===== config.mk =====
export PLATFORM = ihp-sg13g2
export DESIGN_NAME = morse_key_sequencer
export DESIGN_NICKNAME = d
export VERILOG_FILES = /design/src/rtl/morse_pkg.sv /design/src/rtl/morse_key_sync.sv /design/src/rtl/morse_key_sequencer.sv
export SDC_FILE = /design/constraint.sdc
export NUM_CORES = 1
export LEC_CHECK = 0
export ABC_CLOCK_PERIOD_IN_PS = 2080
export BUFFER_PORTS_ARGS = -buffer_cell sg13g2_buf_2
export CAP_MARGIN = 20
export CORE_MARGIN = 24
export CORE_UTILIZATION = 65
export CTS_CLUSTER_SIZE = 5
export DETAILED_ROUTE_END_ITERATION = 7
export PLACE_DENSITY_LB_ADDON = 0.2
export SLEW_MARGIN = 0
export SYNTH_ARGS = -nofsm -noshare
export SYNTH_HDL_FRONTEND = slang
export SYNTH_SLANG_ARGS = --single-unit
export TNS_END_PERCENT = 30

===== constraint.sdc =====
create_clock -name clk -period 2.08 [get_ports clk]
set_input_delay 0.208 -clock clk [delete_from_list [all_inputs] [get_ports clk]]
set_output_delay 0.208 -clock clk [all_outputs]
set_load 0.01 [all_outputs]

===== src/rtl/morse_pkg.sv =====
// Shared constants and state encoding for the Morse key front-end and the
// letter decoder that consumes its code words.
package morse_pkg;

  localparam int CODE_W      = 8;
  localparam int MAX_SYMBOLS = 4;

  localparam logic [1:0] SYM_DOT  = 2'b01;
  localparam logic [1:0] SYM_DASH = 2'b10;

  typedef enum logic [2:0] {
    IDLE,
    PRESS,
    GAP,
    EMIT,
    STROBE,
    CLEAR
  } state_e;

endpackage


===== src/rtl/morse_key_sync.sv =====
// Two-flop synchroniser bringing the raw key input into the clk domain.
module morse_key_sync (
  input  logic clk,
  input  logic rst,
  input  logic d,
  output logic q
);

  logic meta_q;
  logic sync_q;

  always_ff @(posedge clk or posedge rst) begin
    if (rst) begin
      meta_q <= 1'b0;
      sync_q <= 1'b0;
    end else begin
      meta_q <= d;
      sync_q <= meta_q;
    end
  end

  assign q = sync_q;

endmodule


===== src/rtl/morse_key_sequencer.sv =====
// Key front-end: times presses and gaps on the synchronised key, packs up to
// four dot/dash symbols into a code word and strobes it out once per letter.
module morse_key_sequencer
  import morse_pkg::*;
#(
  parameter int CNT_W      = 16,
  parameter int MIN_PRESS  = 4,
  parameter int DOT_MAX    = 20,
  parameter int LETTER_GAP = 60,
  parameter int READY_W    = 2
) (
  input  logic              clk,
  input  logic              rst,
  input  logic              key_in,
  output logic [CODE_W-1:0] morse_array,
  output logic              new_input_ready,
  output logic [2:0]        symbol_count,
  output logic              busy,
  output logic              overflow_err
);

  localparam int STB_W = (READY_W > 1) ? $clog2(READY_W) : 1;

  logic              key_s;

  state_e            state_q, state_d;
  logic [CNT_W-1:0]  press_cnt_q, press_cnt_d;
  logic [CNT_W-1:0]  gap_cnt_q, gap_cnt_d;
  logic [CODE_W-1:0] shift_q, shift_d;
  logic [2:0]        sym_cnt_q, sym_cnt_d;
  logic              ovf_q, ovf_d;
  logic [CODE_W-1:0] morse_q, morse_d;
  logic [STB_W-1:0]  strobe_cnt_q, strobe_cnt_d;

  logic              press_short;
  logic [1:0]        sym;
  logic [CNT_W-1:0]  gap_inc;

  morse_key_sync u_sync (
    .clk (clk),
    .rst (rst),
    .d   (key_in),
    .q   (key_s)
  );

  assign press_short = (press_cnt_q < CNT_W'(MIN_PRESS));
  assign sym         = (press_cnt_q <= CNT_W'(DOT_MAX)) ? SYM_DOT : SYM_DASH;
  assign gap_inc     = gap_cnt_q + 1'b1;

  always_ff @(posedge clk or posedge rst) begin
    if (rst) begin
      state_q      <= IDLE;
      press_cnt_q  <= '0;
      gap_cnt_q    <= '0;
      shift_q      <= '0;
      sym_cnt_q    <= '0;
      ovf_q        <= 1'b0;
      morse_q      <= '0;
      strobe_cnt_q <= '0;
    end else begin
      state_q      <= state_d;
      press_cnt_q  <= press_cnt_d;
      gap_cnt_q    <= gap_cnt_d;
      shift_q      <= shift_d;
      sym_cnt_q    <= sym_cnt_d;
      ovf_q        <= ovf_d;
      morse_q      <= morse_d;
      strobe_cnt_q <= strobe_cnt_d;
    end
  end

  always_comb begin
    state_d      = state_q;
    press_cnt_d  = press_cnt_q;
    gap_cnt_d    = gap_cnt_q;
    shift_d      = shift_q;
    sym_cnt_d    = sym_cnt_q;
    ovf_d        = ovf_q;
    morse_d      = morse_q;
    strobe_cnt_d = strobe_cnt_q;

    case (state_q)
      IDLE: begin
        if (key_s) begin
          state_d     = PRESS;
          press_cnt_d = CNT_W'(1);
        end
      end

      PRESS: begin
        if (key_s) begin
          if (press_cnt_q != '1)
            press_cnt_d = press_cnt_q + 1'b1;
        end else if (press_short) begin
          // a glitch keeps the running gap count so it cannot stretch a letter
          state_d = (sym_cnt_q == 3'd0) ? IDLE : GAP;
        end else begin
          if (sym_cnt_q < 3'(MAX_SYMBOLS)) begin
            shift_d   = {shift_q[CODE_W-3:0], sym};
            sym_cnt_d = sym_cnt_q + 3'd1;
          end else begin
            ovf_d = 1'b1;
          end
          state_d   = GAP;
          gap_cnt_d = '0;
        end
      end

      GAP: begin
        if (key_s) begin
          state_d     = PRESS;
          press_cnt_d = CNT_W'(1);
        end else begin
          gap_cnt_d = gap_inc;
          if (gap_inc == CNT_W'(LETTER_GAP)) begin
            state_d = EMIT;
            // load here so the word is settled for the whole EMIT cycle
            if (!ovf_q)
              morse_d = shift_q;
          end
        end
      end

      EMIT: begin
        if (ovf_q) begin
          state_d = CLEAR;
        end else begin
          state_d      = STROBE;
          strobe_cnt_d = STB_W'(READY_W - 1);
        end
      end

      STROBE: begin
        if (strobe_cnt_q == '0)
          state_d = CLEAR;
        else
          strobe_cnt_d = strobe_cnt_q - 1'b1;
      end

      CLEAR: begin
        shift_d   = '0;
        sym_cnt_d = '0;
        ovf_d     = 1'b0;
        gap_cnt_d = '0;
        state_d   = IDLE;
      end

      default: state_d = IDLE;
    endcase
  end

  always_comb begin
    new_input_ready = (state_q == STROBE);
    busy            = (state_q != IDLE);
    overflow_err    = (state_q == EMIT) && ovf_q;
    morse_array     = morse_q;
    symbol_count    = sym_cnt_q;
  end

endmodule


==> impl_metrics.json <==
{
  "grt.busiest_layer": "Metal2",
  "fin_crit_sh_pct": 84.63,
  "cts_tree": "built",
  "io_pins": 17,
  "die_h_um": 142.5,
  "critical_path_class": "register to register",
  "root_buffer": "buf_4",
  "grt_max_degree": 17,
  "fillers": 386,
  "relSlewSlack_pct": 76.03,
  "globalRoutemetal2Util_pct": 18.53,
  "avgSynthCellArea_um2": 16.26,
  "violations": "fanout limit",
  "yosysTopAreaCell": "dfrbpq_1",
  "syn_area_um2": 5804,
  "synth_area_leaders": "dfrbpq_1 (49%), mux2_1 (6.3%), o21ai_1 (4.7%)",
  "die_w_um": 142.5,
  "synth.most_common_cell": "dfrbpq_1",
  "metal3_usage_pct": 11.37,
  "drv_fanout": 1,
  "routed_wl_um": 10030,
  "drtIter0Drc": 254,
  "netlist.area_leader.share_pct": 48.96,
  "tightest_slew_ns": 0.6011,
  "netlist_instances": 357,
  "final-hold-violation-count": 0,
  "skew_ns": 0.003016,
  "arrival_ns": 1.97,
  "yosys_warnings": 1,
  "clock_sinks": 58,
  "holdWs_ns": 0.1963,
  "critPathRequiredTime_ns": 2.29,
  "ys_seq_area_share_pct": 48.96,
  "die_area_um2": 20300,
  "layout.cells.non_filler": 408,
  "critPathLaunchType": "register",
  "fin_area_um2": 6414,
  "viasPerCell": 6.770,
  "cap_violations": 0,
  "dp_hpwl_um": 7271,
  "grt_pass1_wl_um": 16860,
  "synth_seq_cells": 58,
  "dp_slack_ns": 0.3280,
  "ir_drop_mv": 3.422,
  "cts.clk_slew.worst_paths_ns": 0.03,
  "rsz0062_at_grt": "no",
  "first_global_vias": 2802,
  "grt_overflow": 0,
  "seqCellArea_um2": 2841,
  "antenna_found_initial": 0,
  "use_metal4_pct": 0,
  "core_area_um2": 8535,
  "drc": 0,
  "first_pass_iters": 4,
  "cts_resized": 0,
  "drt.antenna.violating_nets": 0,
  "status": "finished with violations",
  "io_buffers": 16,
  "placed_cell_area_um2": 5973,
  "dp.cells": 384,
  "p_leak_uw": 0.1675,
  "clkLatencyLatePin_ns": 0.33,
  "max_freq_ghz": 0.5681,
  "drv_slew": 0,
  "final_net_count": 407,
  "detail_route.wl_per_cell_um": 24.59,
  "drive_above_1_share_pct": 10.54,
  "gp_congestion": 0.4580,
  "htreeDepth": 4,
  "syn_to_final_growth_pct": 10.50,
  "vias": 2762,
  "tns_ns": 0,
  "initial_core_util_pct": 68.01,
  "powerDensity_nw_per_um2": 517.6,
  "row_count": 24,
  "cp_slowest_cell": "nand4_1",
  "cts_buffer_depth": 2,
  "syn_nets": 360,
  "ys_types": 34,
  "cts_buffers": 17,
  "critPathMaxStageDelay_ns": 0.51,
  "fin_crit_ns": 1.760,
  "synthTopCellsByCount": "dfrbpq_1 (58), o21ai_1 (30), nand2_1 (29), inv_1 (27)",
  "multiInputGateArea_um2": 2680,
  "endpoint_kind": "register",
  "crit_chain": "nand3_1 > nor4_2 > a21o_1 > nand4_1 > mux2_1",
  "synth_ff_type": "dfrbpq_1",
  "setup_viol": 0,
  "cp_max_fo": 8,
  "hp-class": "register to register",
  "tapCellCount": 0,
  "n_antenna_cell": 0,
  "grtUsageTotal_pct": 7.263,
  "finalWorstSetupSlack_ns": 0.3196
}
## layout by cell type, fill, tap and decap left out, drive strengths merged, types with 2 or more instances in the layout
cell type	netlist	routed
a21o	4	4
nand3	26	26
or3	3	3
or4	6	6
and3	2	2
nor2b	7	7
buf	11	55
nand2b	10	10
nor3	14	14
inv	27	33
nand2	31	31
o21ai	30	30
xor2	3	3
dfrbpq	58	58
and2	13	13
a22oi	8	8
nor4	13	13
mux2	20	20
nand4	10	10
a21oi	27	27
and4	2	2
or2	6	6
nor2	22	22
nand3b	3	3
## layer usage
layer	up-vias	wire (µm)
Metal1	1404	-
Metal2	1272	5301
Metal3	82	4325
Metal4	4	387
Metal5	-	18
## layout make-up
type / instances / share of cell area (%)
clock buffer: 17 / 6.110
clock inverter: 6 / 0.5092
inverter: 27 / 2.291
multi-input combinational: 261 / 41.78
sequential: 58 / 44.30
timing repair buffer: 39 / 5.007
## repair_timing
| item | in CTS | in global routing |
|---|---|---|
| endpoints found under the hold margin | 1 | 0 |
| setup buffers | 0 | 0 |
| setup endpoints to repair | 0 | 0 |
| hold buffers | 1 | 0 |
## kinds of logic after synthesis
family                    synth area share, %
and+or+nand+nor                         27.54
AOI/OAI and AO/OA                       11.62
DFF                                     48.96
buffers and inverters                   4.877
muxes                                   6.252
xor gates and xnor gates               0.7503
## critical path, delay by kind of cell (launching register included)
family,cells,cell delay (ns)
flip-flops,1,0.23
AND/OR/NAND/NOR,3,1.02
AO/OA/AOI/OAI,1,0.14
multiplexers,1,0.24
## flip-flops by register name, summed over array words and instances (netlist names)
name and count:
symbol_count 3, u_sync.meta_q 1, state_q 3, shift_q 8
ovf_q 1, strobe_cnt_q 1, press_cnt_q 16, gap_cnt_q 16
u_sync.q 1, morse_array 8
## path summary, 6_finish.rpt
| kind | startpoint | to | slack, ns | cells after the start |
|---|---|---|---|---|
| worst max-delay path | gap_cnt_q[3] | morse_array[3] | 0.32 | 5 |
| worst min-delay path | u_sync.meta_q | u_sync.q | 0.20 | 0 |
| worst max register to register | gap_cnt_q[3] | morse_array[3] | 0.32 | 5 |
| worst min register to register | u_sync.meta_q | u_sync.q | 0.20 | 0 |
| max in group asynchronous | rst | gap_cnt_q[6] | 1.25 | 4 |
| min in group asynchronous | rst | u_sync.meta_q | 0.26 | 2 |
## through the flow
step	total power, µW	util [%]
floorplan	2250	-
finish	3320	75.15
detailed placement	2406	69.98
global route	3463	75.15
CTS	3322	75.15
global placement	2393	69.98
## power by group
group | internal [µW] | switching, µW | total, µW
logic | 228 | 397 | 625
clock network | 587 | 325 | 912
registers | 1690 | 89.2 | 1780
(Power assumes the default switching activity.)
